[src/rtl/hazard_stall_unit.sv]
// -----------------------------------------------------------------------------
// hazard_stall_unit
//   Sits beside the ID stage and detects the hazards that forwarding cannot
//   resolve. On a stall it holds PC and IF/ID and loads a bubble into ID/EX.
//   It also tracks a multi-cycle mult/div unit with a busy down-counter, and
//   keeps a saturating count of stalled cycles for performance monitoring.
//
// Ports
//   clk, rst_n            clock (rising edge), async active-low reset
//   ID_*                  ID-stage decode: valid, rs/rt fields and usage,
//                         store / branch / muldiv / mfhi-mflo flags
//   ID_EX_* / EX_MEM_*    load flag, GPR write flag, destination register
//   stat_clear            synchronous clear of stall_count
//   PC_Write, IF_ID_Write front-end advance enables (low while stalled)
//   ID_EX_Bubble          ID/EX loads a NOP
//   stall_cause           0 none, 1 load-use, 2 branch-ALU, 3 branch-load(EX),
//                         4 branch-load(MEM), 5 mult/div busy
//   muldiv_busy/start     mult/div busy flag and launch pulse
//   stall_count           saturating stalled-cycle counter
// -----------------------------------------------------------------------------
module hazard_stall_unit #(
   parameter int MULDIV_LATENCY = 4,
   parameter int CNT_W          = 4,
   parameter int STAT_W         = 16
) (
   input  logic              clk,
   input  logic              rst_n,
   input  logic              ID_valid,
   input  logic [4:0]        rs,
   input  logic [4:0]        rt,
   input  logic              ID_uses_rs,
   input  logic              ID_uses_rt,
   input  logic              ID_is_store,
   input  logic              ID_is_branch,
   input  logic              ID_is_muldiv,
   input  logic              ID_reads_hilo,
   input  logic              ID_EX_MemRead,
   input  logic              ID_EX_Reg_Write,
   input  logic [4:0]        ID_EX_dest,
   input  logic              EX_MEM_MemRead,
   input  logic [4:0]        EX_MEM_dest,
   input  logic              stat_clear,
   output logic              PC_Write,
   output logic              IF_ID_Write,
   output logic              ID_EX_Bubble,
   output logic [2:0]        stall_cause,
   output logic              muldiv_busy,
   output logic              muldiv_start,
   output logic [STAT_W-1:0] stall_count
);

   localparam logic [2:0] C_NONE     = 3'd0;
   localparam logic [2:0] C_LOAD_USE = 3'd1;
   localparam logic [2:0] C_BR_ALU   = 3'd2;
   localparam logic [2:0] C_BR_LDEX  = 3'd3;
   localparam logic [2:0] C_BR_LDMEM = 3'd4;
   localparam logic [2:0] C_MULDIV   = 3'd5;

   logic [CNT_W-1:0]  r_md_cnt;
   logic [STAT_W-1:0] r_stall_cnt;

   logic       w_ex_rs, w_ex_rt, w_mem_rs, w_mem_rt;
   logic       w_md_busy;
   logic [2:0] w_cause;
   logic       w_stall;
   logic       w_start;

   // $0 is hardwired, so a write to it never creates a dependency.
   assign w_ex_rs  = (ID_EX_dest  != 5'd0) && (ID_EX_dest  == rs);
   assign w_ex_rt  = (ID_EX_dest  != 5'd0) && (ID_EX_dest  == rt);
   assign w_mem_rs = (EX_MEM_dest != 5'd0) && (EX_MEM_dest == rs);
   assign w_mem_rt = (EX_MEM_dest != 5'd0) && (EX_MEM_dest == rt);

   assign w_md_busy = (r_md_cnt != '0);

   // Priority order: muldiv, branch-on-load(EX), branch-on-load(MEM),
   // branch-on-ALU, load-use. A store's rt is data only and is forwarded
   // at MEM, so it is excluded from the load-use rt check.
   always_comb begin
      w_cause = C_NONE;
      if (ID_valid) begin
         if (w_md_busy && (ID_is_muldiv || ID_reads_hilo))
            w_cause = C_MULDIV;
         else if (ID_is_branch && ID_EX_MemRead && (w_ex_rs || w_ex_rt))
            w_cause = C_BR_LDEX;
         else if (ID_is_branch && EX_MEM_MemRead && (w_mem_rs || w_mem_rt))
            w_cause = C_BR_LDMEM;
         else if (ID_is_branch && ID_EX_Reg_Write && !ID_EX_MemRead &&
                  (w_ex_rs || w_ex_rt))
            w_cause = C_BR_ALU;
         else if (ID_EX_MemRead && ((ID_uses_rs && w_ex_rs) ||
                                    (ID_uses_rt && !ID_is_store && w_ex_rt)))
            w_cause = C_LOAD_USE;
      end
   end

   assign w_stall = (w_cause != C_NONE);
   assign w_start = ID_valid && ID_is_muldiv && !w_stall;

   // Outputs are forced to their frozen values while reset is held.
   assign PC_Write     = rst_n && !w_stall;
   assign IF_ID_Write  = rst_n && !w_stall;
   assign ID_EX_Bubble = !rst_n || w_stall;
   assign stall_cause  = rst_n ? w_cause : C_NONE;
   assign muldiv_start = rst_n && w_start;
   assign muldiv_busy  = w_md_busy;
   assign stall_count  = r_stall_cnt;

   // Mult/div busy counter: reload on launch, otherwise count down to 0.
   always_ff @(posedge clk or negedge rst_n) begin
      if (!rst_n)
         r_md_cnt <= '0;
      else if (w_start)
         r_md_cnt <= CNT_W'(MULDIV_LATENCY);
      else if (w_md_busy)
         r_md_cnt <= r_md_cnt - CNT_W'(1);
   end

   // Stall statistics: clear wins over increment; saturate at all-ones.
   always_ff @(posedge clk or negedge rst_n) begin
      if (!rst_n)
         r_stall_cnt <= '0;
      else if (stat_clear)
         r_stall_cnt <= '0;
      else if (w_stall && (r_stall_cnt != {STAT_W{1'b1}}))
         r_stall_cnt <= r_stall_cnt + STAT_W'(1);
   end

endmodule
[config.mk]
export PLATFORM = ihp-sg13g2
export DESIGN_NAME = hazard_stall_unit
export DESIGN_NICKNAME = d
export VERILOG_FILES = /design/src/rtl/hazard_stall_unit.sv
export SDC_FILE = /design/constraint.sdc
export NUM_CORES = 1
export LEC_CHECK = 0
export BUFFER_PORTS_ARGS = -buffer_cell sg13g2_buf_2
export CORE_ASPECT_RATIO = 1.4
export CORE_UTILIZATION = 50
export CTS_CLUSTER_DIAMETER = 100
export DETAILED_ROUTE_END_ITERATION = 6
export GPL_TIMING_DRIVEN = 0
export PLACE_DENSITY = 0.87
export SYNTH_ARGS = -nofsm -noshare
export SYNTH_HDL_FRONTEND = slang
export SYNTH_SLANG_ARGS = --single-unit
[constraint.sdc]
create_clock -name clk -period 1.9 [get_ports clk]
set_input_delay 0.19 -clock clk [delete_from_list [all_inputs] [get_ports clk]]
set_output_delay 0.19 -clock clk [all_outputs]
set_load 0.005 [all_outputs]
Word level (Yosys, flattened, before mapping)
Cells that the tools add are included.
{"block": "word_totals", "out_inout_bits": 24, "ff_bits": 20}
{"block": "classes", "reduce_logical": 36, "eq_ne": 5, "muxes": 11, "addsub": 2}
{"operator": "two-way mux 16 bit", "count": 2}
{"operator": "logical AND 1 bit", "count": 21}
{"operator": "equality test 5 bit", "count": 4}
{"operator": "adder 16 x 1 -> 16 bit, second input constant", "count": 1}
{"operator": "inequality test 16 bit, second input constant", "count": 1}
{"operator": "two-way mux 3 bit", "count": 5}
{"operator": "nonzero test 5 bit", "count": 2}
{"operator": "two-way mux 4 bit", "count": 2}
{"operator": "logical OR 1 bit", "count": 5}
{"operator": "logical NOT 1 bit", "count": 4}
{"operator": "nonzero test 2 bit", "count": 2}
{"operator": "nonzero test 4 bit", "count": 1}
{"operator": "subtractor 4 x 1 -> 4 bit, second input constant", "count": 1}
{"operator": "nonzero test 3 bit", "count": 1}
{"operator": "two-way mux 2 bit", "count": 1}
{"operator": "two-way mux 1 bit", "count": 1}

Longest topological paths before layout
Gate-level depths: netlist of run 1.
{"block": "logic_depth", "depth_word": 15, "depth_mapped": 11, "depth_no_buf": 9}

Worst setup path before layout of run 1
OpenSTA, ideal clock, no wires.
{"block": "synth_path", "kind": "register to output", "start": "register r_md_cnt[0]", "end": "output port PC_Write", "required_ns": 1.710, "arrival_ns": 1.309, "path_stages_with_launch": 12, "path_slack_ns": 0.401, "n_path_buf": 3, "cell_sequence": "dfrbpq_1 > or2_1 > nor2b_1 > inv_1 > o21ai_1 > o21ai_1 > or3_1 > buf_2 > buf_1 > a21oi_1 > and2_1 > buf_1"}
{"block": "synth_via", "elab_chain_cells": 7}
{"item": "from (decl)", "line_no": "59", "text": "logic [CNT_W-1:0] r_md_cnt;"}
{"item": "from (signal assigned)", "line_no": "114", "text": "r_md_cnt <= CNT_W'(MULDIV_LATENCY);"}
{"item": "from (signal assigned)", "line_no": "116", "text": "r_md_cnt <= r_md_cnt - CNT_W'(1);"}
{"item": "nonzero test 4 bit", "line_no": "74", "text": "assign w_md_busy = (r_md_cnt != '0);"}
{"item": "via muldiv_busy", "line_no": "47", "text": "output logic muldiv_busy,"}
{"item": "logical AND 1 bit", "line_no": "82", "text": "if (w_md_busy && (ID_is_muldiv || ID_reads_hilo))"}
{"item": "two-way mux 3 bit", "line_no": "82"}
{"item": "two-way mux 3 bit", "line_no": "81", "text": "if (ID_valid) begin"}
{"item": "nonzero test 3 bit", "line_no": "97", "text": "assign w_stall = (w_cause != C_NONE);"}
{"item": "logical NOT 1 bit"}
{"item": "logical AND 1 bit"}
{"item": "to (decl)", "line_no": "43", "text": "output logic PC_Write,"}
The timed path passes the listed nets, and every way through them passes these cells.

Worst setup path in the final report of run 1
{"block": "layout_path", "start": "register r_md_cnt[0]", "end": "output port PC_Write"}
{"block": "layout_via", "elab_chain_cells": 7}
{"item": "nonzero test 4 bit", "line_no": "74"}
{"item": "logical AND 1 bit", "line_no": "82"}
{"item": "two-way mux 3 bit", "line_no": "82"}
{"item": "two-way mux 3 bit", "line_no": "81"}
{"item": "nonzero test 3 bit", "line_no": "97"}
{"item": "logical NOT 1 bit", "line_no": "101", "text": "assign PC_Write = rst_n && !w_stall;"}
{"item": "logical AND 1 bit", "line_no": "101"}
No other way between the ends.

==> impl_results.md, run 1 <==
- Crit path time final: 1.83 ns
- Multiplexer share of the synthesized area: 0.0814
- CTS Sinks: 20
- I/O Buffers: 55
- Die H: 128 um
- ANT nets after route: 0
- Max-fanout violation count: 0
- Routed length per placed instance: 24.6 um
- TritonCTS clock tree: built
- Unrepaired setup endpoints after global routing: true
- Least-Margin Pin Slew: 0.214 ns
- Root buffer cell: buf_4
- Power Dens Cells: 313 nW/um^2
- Fill count: 329
- Largest family of logic cells by synthesized area: simple AND/OR/NAND/NOR gates
- CP Max Fanout: 8
- Routed WL: 7720 um
- Total number of vias: 1946
- Core area: 6010 um^2
- CP bufs+invs: 6
- Final Hold Viols: 0
- Final setup violation count: 0
- CP most frequent cell: buf_2
- DRT Pass-1 Iters: 4
- Well Taps: 0
- Clock Tree Buf Depth: 2
- Die Area: 13100 um^2
- WHS: 0.268 ns
- Starting Density: 0.519
- GPL Wtd Cong: 0.594
- Syn. warnings: 1
- Simple-gate share of the synthesized area: 0.344
- Ports: 57
- Syn_area_per_cell: 13.7 um^2
- Cell count along the critical path: 13
- Drt drc: 0
- Fmax: 0.546 GHz
- Setup WS post-layout: 0.0686 ns
- XOR/XNOR Fraction of Synth Area: 0.0930
- R2R depth: 9
- Fin Clk Skew: 0.00455 ns
- Slew headroom: 0.915
- # rows: 24
- Synth top cells by count: nor2_1 (35), dfrbpq_1 (20), xor2_1 (20)
- Max_cap viols: 0
- FF-to-FF End: stall_count[8]
- Critical path's slowest cell: dfrbpq_1
- Compound-gate portion of the synthesized area: 0.107
- Post-Syn Nets: 260
- Layout cell share with drive strength beyond 1: 0.245
- Seq/Total Area, Yosys: 0.314
- Worst skew pair latency: 0.19 ns
- Final Max Tran Viols: 0
- H-tree depth: 2
- Layout area overhead: 26.6%
- DP Wirelength: 6290 um
- CP Class: reg2out
- Final net count: 349
- Prevailing post-synth register cell: dfrbpq_1
- Crit path arrival time: 1.64 ns
- Placement Setup Slack: -0.114 ns
- Via/cell ratio: 6.20
- GRT overflow: 0
- Largest area contributor in the netlist: dfrbpq_1
- Worst R2R Setup Slack: 0.18 ns
- Count leader, synth: nor2_1
- Final Cycle Share: 0.964
- Status: completed
- DIE WIDTH: 102 um
- Num CTS Buffers: 5
- Worst setup endpoint: PC_Write
- Top post-synthesis cells by area: dfrbpq_1 (31%), xor2_1 (9.3%), nor2_1 (8.1%)
- Share of the synthesized area in the top cell type: 0.314
- First-pass GRT wire length: 12200 um
- Worst VDD drop: 2660 uV
- Initial antenna violation count: 0
- CP Data Required Time: 1.71 ns
- Min-Delay Path Class: in2reg
- CP Capture Type: primary output
- Antenna cells: 0
- Vias in the first global route: 1888
- Clock-pin slew on the worst setup and hold paths: 0.04 ns
- Worst R2R Start: stall_count[0]
- Top delay family on crit path: buffers and inverters
- Cells after synthesis: 227
- Synthesized cell area: 3120 um^2
- First DRT Iteration DRCs: 168
- Total track usage: 0.0855
- Leak: 146 nW
- Largest net degree at the start of global routing: 9
- Startpoint Class: register
- Critical Path, Cell by Cell: or2_2 -> nor2b_2 -> inv_1 -> o21ai_1 -> o21ai_1 -> or3_1 -> buf_2 -> buf_2 -> buf_4 -> a21oi_2 -> and2_1 -> buf_1 -> buf_2
- Biggest cell delay along the critical path: 0.19 ns
- Register bit total from synthesis: 20
- CP startpoint: r_md_cnt[0]
- Cell variety after synth: 28
[sequential cells by signal, summed over array words and instances (netlist names)]
signal       count
stall_count     16
r_md_cnt         4
[final cells by class]
type,instances,area (um^2),area share
timing repair buffer,82,735,0.186
inverter,12,65.3,0.0165
multi-input combinational,183,1970,0.500
clock buffer,5,72.6,0.0184
buffer,12,125,0.0317
sequential,20,980,0.248
[routing by layer]
metal,vias up,wire (um),track usage
Metal3,85,3130,0.111
Metal2,877,4050,0.253
Metal4,0,544,0.00196
Metal1,984,-,-
Metal5,-,0,0
[power breakdown]
part           internal [mW]  switching (mW)
Clock                 0.0968          0.0959
Sequential             0.624          0.0178
Combinational          0.186           0.215
Total                  0.908           0.328
[worst min path at each step]
stage                             end  slack [ns]    startpoint  depth (start not counted)
after floorplan           r_md_cnt[0]        0.24   r_md_cnt[0]                          1
final                     r_md_cnt[2]        0.27  ID_is_muldiv                          4
after global placement    r_md_cnt[0]        0.26   r_md_cnt[0]                          1
after CTS                 r_md_cnt[2]        0.26  ID_is_muldiv                          4
after global routing      r_md_cnt[2]        0.27  ID_is_muldiv                          4
after detailed placement  r_md_cnt[0]        0.26   r_md_cnt[0]                          1
[stage by stage]
stage	cell area [um^2]	std cells	setup TNS (ns)	total power, mW	utilization
2_1_floorplan	3120	227	0	0.852	-
3_3_place_gp	3620	282	-0.0118	0.971	0.602
3_5_place_dp	3740	298	-0.182	0.997	0.622
4_1_cts	3870	306	0	1.21	0.643
5_1_grt	3950	314	-0.0764	1.29	0.658
6_report	3950	314	0	1.24	0.658
[what timing repair did]
item | CTS | global route
pin swaps | 1 | 3
hold buffers | 0 | 0
gates resized for setup | 8 | 5
setup buffers | 3 | 8
endpoints found under the setup margin | 6 | 14
[tightest hold or removal path, delay by kind of cell]
kind,cells,cell delay (ns)
buffers and inverters,1,0.07
and+or+nand+nor,2,0.11
AOI/OAI and AO/OA,1,0.05
[logic make-up (layout without fill, tap and decap cells)]
kind of cell	after synthesis	in the layout
buffers and inverters	24	111
XOR/XNOR	20	20
flip-flops	20	20
multiplexers	14	14
AND/OR/NAND/NOR	117	117
AO/OA/AOI/OAI	32	32
[layout by cell type, fill, tap and decap left out, drive strengths merged]
master  count
a21o        1
a21oi       5
a221oi      1
a22oi      16
and2       10
and3        5
and4        6
buf        99
dfrbpq     20
inv        12
mux2       14
nand2       6
nand2b      3
nand3       8
nand4       5
nor2       35
nor2b      11
nor3       18
nor4        4
o21ai       9
or2         3
or3         2
or4         1
xor2       20
Note: power is estimated with default switching activity, not from simulation.
==> run 2: changes to the inputs <==
--- a/config.mk
+++ b/config.mk
@@ -6,12 +6,14 @@
 export NUM_CORES = 1
 export LEC_CHECK = 0
 export BUFFER_PORTS_ARGS = -buffer_cell sg13g2_buf_2
+export CELL_PAD_IN_SITES_DETAIL_PLACEMENT = 0
+export CELL_PAD_IN_SITES_GLOBAL_PLACEMENT = 1
 export CORE_ASPECT_RATIO = 1.4
-export CORE_UTILIZATION = 50
+export CORE_UTILIZATION = 40
 export CTS_CLUSTER_DIAMETER = 100
 export DETAILED_ROUTE_END_ITERATION = 6
 export GPL_TIMING_DRIVEN = 0
-export PLACE_DENSITY = 0.87
+export PLACE_DENSITY = 0.91
 export SYNTH_ARGS = -nofsm -noshare
 export SYNTH_HDL_FRONTEND = slang
 export SYNTH_SLANG_ARGS = --single-unit
==> impl_results.md, run 2 (same netlist as run 1, synthesis figures left out) <==
- Metal3 routed WL: 3010 um (-3.8%)
- P_sw: 0.330 mW (+0.44%)
- H-tree depth: 2 (unchanged)
- Max_cap viols: 0 (unchanged)
- # rows: 27 (+13%)
- First-pass GRT wire length: 12100 um (-1.1%)
- R2R depth: 10 (+1)
- CP Class: reg2out
- CP Max Fanout: 8 (unchanged)
- Area occupied by multi-input gates: 1980 um^2 (+0.28%)
- ANT nets after route: 0 (unchanged)
- Worst hold path depth: 4 (unchanged)
- Sequential share of power: 0.517 (-0.003)
- DP Wirelength: 6340 um (+0.80%)
- Most frequent cells in the layout: buf_2 (60), nor2_1 (33), buf_1 (32)
- I/O Buffers: 55 (unchanged)
- GPL Wtd Cong: 0.589 (-0.72%)
- Comb pwr share: 0.329 (+0.005)
- Least-Margin Pin Slew: 0.216 ns (+0.00216 ns)
- Max reg flops: 16 (unchanged)
- Status: completed
- Power Dens Cells: 312 nW/um^2 (-0.39%)
- DRT Pass-1 Iters: 4 (unchanged)
- Total number of vias: 1908 (-2.0%)
- WL Metal2: 4230 um (+4.5%)
- Final setup violation count: 0 (unchanged)
- CTS Sinks: 20 (unchanged)
- Min-Delay Path Class: in2reg
- Num CTS Buffers: 5 (unchanged)
- Vias in the first global route: 1911 (+1.2%)
- Via/cell ratio: 5.98 (-3.5%)
- GRT overflow: 0 (unchanged)
- Final net count: 354 (+1.4%)
- Layout cell share with drive strength beyond 1: 0.260 (+0.0150)
- Setup WS post-layout: 0.113 ns (+0.0440 ns)
- Max-fanout violation count: 0 (unchanged)
- Initial antenna violation count: 0 (unchanged)
- Uppermost layer routed: Metal4
- Leak: 237 nW (+62%)
- Final non-filler cell total: 319 (+1.6%)
- Placement Setup Slack: -0.118 ns (-0.00409 ns)
- Most common cell after layout, fill and taps aside: buf_2
- Fill count: 468 (+42%)
- Internal: 0.922 mW (+1.6%)
- Worst skew pair latency: 0.19 ns (about the same)
- Unrepaired setup endpoints after global routing: false
- Antenna cells: 0 (unchanged)
- DIE WIDTH: 110 um (+7.7%)
- Final Hold Viols: 0 (unchanged)
- Clock-pin slew on the worst setup and hold paths: 0.04 ns (about the same)
- Clock Tree Buf Depth: 2 (unchanged)
- Worst VDD drop: 4540 uV (+71%)
- Slew headroom: 0.914 (about the same)
- Crit path time final: 1.79 ns (-0.0440 ns)
- WL Metal4: 605 um (+11%)
- Final Max Tran Viols: 0 (unchanged)
- Register Area: 985 um^2 (+0.56%)
- WHS: 0.259 ns (-0.00845 ns)
- Root buffer cell: buf_4
- Well Taps: 0 (unchanged)
- CTS Hold Bufs: 0 (unchanged)
- Routed WL: 7850 um (+1.6%)
- Fin Clk Skew: 0.00393 ns (-0.000613 ns)
- TritonCTS clock tree: built
- Total track usage: 0.0716 (-0.0139)
- Ports: 57 (unchanged)
- Core area: 7540 um^2 (+26%)
- Fmax: 0.559 GHz (+2.5%)
- Starting Density: 0.414 (-0.106)
- CP Capture Type: primary output
- Crit path arrival time: 1.60 ns (-0.04 ns)
- Placed insts: 298 (unchanged)
- Drt drc: 0 (unchanged)
- First DRT Iteration DRCs: 181 (+7.7%)
- Startpoint Class: register
- Routed length per placed instance: 24.6 um (about the same)
- Clock Power Share: 0.155 (about the same)
- Fin util: 0.533 (-0.125)
- Final Cycle Share: 0.941 (-0.0232)
- Total Power: 1.25 mW (+1.3%)
- Layout area overhead: 28.8%
- Die Area: 15300 um^2 (+17%)
- CP Data Required Time: 1.71 ns (about the same)
- Die H: 140 um (+8.6%)
- Switching part of the total: 0.263 (-0.00225)
- Largest net degree at the start of global routing: 9 (unchanged)
-- run 2: critical path: stages, from the launching register on --
cell and delay [ns]:
dfrbpq_2 0.19, or2_1 0.13, nor2b_2 0.09, inv_2 0.04
o21ai_1 0.09, nand3_1 0.12, or2_1 0.13, a21oi_2 0.10
buf_8 0.11, buf_8 0.07, buf_8 0.07, a21oi_2 0.04
and2_1 0.10, buf_1 0.06, buf_2 0.07
-- run 2: worst paths after layout --
kind | startpoint | endpoint | slack, ns
min reg2reg | r_md_cnt[0] | r_md_cnt[0] | 0.26
max in group asynchronous | rst_n | stall_count[2] | 1.28
min | ID_is_muldiv | r_md_cnt[2] | 0.26
min in group asynchronous | rst_n | stall_count[8] | 0.33
max | r_md_cnt[0] | PC_Write | 0.11
max reg2reg | stall_count[0] | stall_count[2] | 0.17
-- run 2: per-stage QoR --
| step | cell area (um^2) | setup TNS (ns) |
|---|---|---|
| 2_1_floorplan | 3120 | 0 |
| 3_3_place_gp | 3620 | 0 |
| 3_5_place_dp | 3740 | -0.758 |
| 4_1_cts | 3860 | 0 |
| 5_1_grt | 4020 | 0 |
| 6_report | 4020 | 0 |
-- run 2: power by group through the flow --
stage | Sequential [mW] | Clock, mW | Combinational, mW
floorplan | 0.650 | 0 | 0.202
global placement | 0.656 | 0 | 0.320
detailed placement | 0.650 | 0 | 0.347
CTS | 0.645 | 0.198 | 0.367
global route | 0.649 | 0.215 | 0.453
finish | 0.647 | 0.194 | 0.412
-- run 2: metal layers --
metal	vias up	track usage
Metal1	997	-
Metal3	92	0.0990
Metal4	0	0.00445
Metal5	-	0
Metal2	819	0.197
-- run 2: final cells by class --
| class | instances | share of cell area |
|---|---|---|
| repair buffers | 87 | 0.195 |
| flip-flops and latches | 20 | 0.245 |
| inverters | 12 | 0.0167 |
| clock buffers | 5 | 0.0181 |
| multi-input cells | 183 | 0.493 |
| plain buffers | 12 | 0.0325 |
-- run 2: timing repair --
| item | 4_1_cts | 5_1_grt |
|---|---|---|
| pin swaps | 3 | 6 |
| setup buffers | 1 | 15 |
| resized for setup | 10 | 11 |
| endpoints found under the setup margin | 12 | 18 |
==> run 3: changes to the inputs <==
--- a/config.mk
+++ b/config.mk
@@ -9,11 +9,11 @@
 export CELL_PAD_IN_SITES_DETAIL_PLACEMENT = 0
 export CELL_PAD_IN_SITES_GLOBAL_PLACEMENT = 1
 export CORE_ASPECT_RATIO = 1.4
+export CORE_MARGIN = 30
 export CORE_UTILIZATION = 40
 export CTS_CLUSTER_DIAMETER = 100
 export DETAILED_ROUTE_END_ITERATION = 6
-export GPL_TIMING_DRIVEN = 0
-export PLACE_DENSITY = 0.91
+export PLACE_DENSITY = 0.92
 export SYNTH_ARGS = -nofsm -noshare
 export SYNTH_HDL_FRONTEND = slang
 export SYNTH_SLANG_ARGS = --single-unit
==> impl_results.md, run 3 (same netlist as run 1, synthesis figures left out) <==
- Status: completed
- Ports: 57 (unchanged)
- Total track usage: 0.0471 (-0.0245)
- Total Power: 1.16 mW (-7.4%)
- Final instance area: 3730 um^2 (-7.1%)
- Final Max Tran Viols: 0 (unchanged)
- Max_cap viols: 0 (unchanged)
- Startpoint Class: register
- ANT nets after route: 0 (unchanged)
- Min-Delay Path Class: in2reg
- First-pass GRT wire length: 11500 um (-5.1%)
- CP startpoint: r_md_cnt[0]
- Max-fanout violation count: 0 (unchanged)
- Worst VDD drop: 1550 uV (-66%)
- Most common cell after layout, fill and taps aside: buf_2
- # rows: 27 (unchanged)
- DIE WIDTH: 135 um (+23%)
- Layout cell share with drive strength beyond 1: 0.220 (-0.0406)
- Slew headroom: 0.892 (-0.0220)
- First DRT Iteration DRCs: 156 (-14%)
- Clock-pin slew on the worst setup and hold paths: 0.04 ns (about the same)
- Drt drc: 0 (unchanged)
- CP Data Required Time: 1.71 ns (about the same)
- DRT Pass-1 Iters: 4 (unchanged)
- DP Wirelength: 6550 um (+3.2%)
- Starting Density: 0.411 (-0.00267)
- Unrepaired setup endpoints after global routing: false
- Final net count: 331 (-6.5%)
- Core area: 7590 um^2 (+0.65%)
- Clock Tree Buf Depth: 2 (unchanged)
- WHS: 0.244 ns (-0.0156 ns)
- Most frequent cells in the layout: buf_2 (57), nor2_1 (35), xor2_1 (20), dfrbpq_1 (20), buf_1 (18)
- Layout area overhead: 19.6%
- Final setup violation count: 0 (unchanged)
- Placed Area: 3660 um^2 (-2.1%)
- Num CTS Buffers: 5 (unchanged)
- Total number of vias: 1768 (-7.3%)
- WL Metal4: 267 um (-56%)
- GRT overflow: 0 (unchanged)
- Crit path arrival time: 1.48 ns (-0.12 ns)
- Root buffer cell: buf_4
- Max reg flops: 16 (unchanged)
- Metal3 routed WL: 3610 um (+20%)
- R2R depth: 8 (-2)
- WL Metal2: 3800 um (-10%)
- Leak: 254 nW (+7.4%)
- Biggest cell delay along the critical path: 0.19 ns (about the same)
- Least-Margin Pin Slew: 0.271 ns (+0.0552 ns)
- Initial antenna violation count: 0 (unchanged)
- CP bufs+invs: 3 (-3)
- Routed length per placed instance: 25.9 um (+5.4%)
- Vias in the first global route: 1782 (-6.8%)
- Placed insts: 291 (-2.3%)
- CTS Sinks: 20 (unchanged)
- Post-CTS setup buffer count: 0 (-1)
- Fill count: 480 (+2.6%)
- CP Max Fanout: 6 (-2)
- TritonCTS clock tree: built
- Fin Clk Skew: 0.00144 ns (-0.00249 ns)
- Die Area: 22200 um^2 (+45%)
- Cell count along the critical path: 10 (-4)
- Antenna cells: 0 (unchanged)
- Cts repair resizes: 0 (-10)
- Crit path time final: 1.67 ns (-0.118 ns)
- CP Class: reg2out
- Well Taps: 0 (unchanged)
- Via/cell ratio: 5.97 (-0.14%)
- Routed WL: 7670 um (-2.2%)
- I/O Buffers: 56 (+1.8%)
- Critical path's slowest cell: dfrbpq_1
- Largest net degree at the start of global routing: 9 (unchanged)
- FF-to-FF End: stall_count[1]
- Worst setup endpoint: stall_cause[1]
- Worst skew pair latency: 0.18 ns (about the same)
- Final Cycle Share: 0.879 (-0.0619)
- Worst R2R Setup Slack: 0.29 ns (+0.12 ns)
- Die H: 165 um (+18%)
- Power Dens Cells: 311 nW/um^2 (-0.27%)
- H-tree depth: 2 (unchanged)
- Final Hold Viols: 0 (unchanged)
- Final TNS setup: 0 ns (unchanged)
- Worst hold path depth: 3 (-1)
- Critical Path, Cell by Cell: or2_1 -> nor2b_1 -> inv_1 -> o21ai_1 -> nand3_1 -> or2_1 -> a21oi_2 -> buf_2 -> and2_1 -> buf_2
- CTS Hold Bufs: 0 (unchanged)
- Top delay family on crit path: simple AND/OR/NAND/NOR gates
- Final non-filler cell total: 296 (-7.2%)
- GPL Wtd Cong: 0.571 (-3.1%)
- Fmax: 0.599 GHz (+7.0%)
- Worst R2R Start: stall_count[1]
- CP Capture Type: primary output
[run 3: cell count changes in the layout (fill, tap and decap cells not counted), sizes merged]
cell / previous run / this run
buf: 104 / 81
[run 3: per-layer routing]
layer	vias to the layer above	part of all wire	GRT usage
Metal5	-	0	0
Metal1	949	-	-
Metal2	787	0.50	0.112
Metal4	0	0.035	0.00252
Metal3	32	0.47	0.0774
[run 3: final cells by class]
| class | count | area, um^2 | share of cell area |
|---|---|---|---|
| clock buffers | 5 | 72.6 | 0.0194 |
| repair buffers | 76 | 662 | 0.177 |
| inverters | 12 | 65.3 | 0.0175 |
| multi-input cells | 183 | 1950 | 0.523 |
| flip-flops and latches | 20 | 980 | 0.263 |
[run 3: report_power, final]
group	internal, mW	total, mW	switching (mW)
logic	0.141	0.332	0.191
registers	0.625	0.642	0.0169
clock network	0.0966	0.187	0.0897
[run 3: worst min-delay path: stages]
cell      delay [ns]
buf_2           0.09
nand2b_1        0.08
o21ai_1         0.04
[run 3: how the worst min path moves through the flow]
stage	start	end
after floorplan	r_md_cnt[0]	r_md_cnt[0]
after detailed placement	r_md_cnt[0]	r_md_cnt[0]
final	stat_clear	stall_count[15]
after global placement	r_md_cnt[0]	r_md_cnt[0]
after CTS	stat_clear	stall_count[15]
after global routing	stat_clear	stall_count[15]
[run 3: metrics by stage]
stage	setup slack, ns	utilization
CTS	0.136	0.491
floorplan	0.401	-
global route	0.0102	0.492
finish	0.230	0.492
global placement	0.275	0.482
detailed placement	0.300	0.482
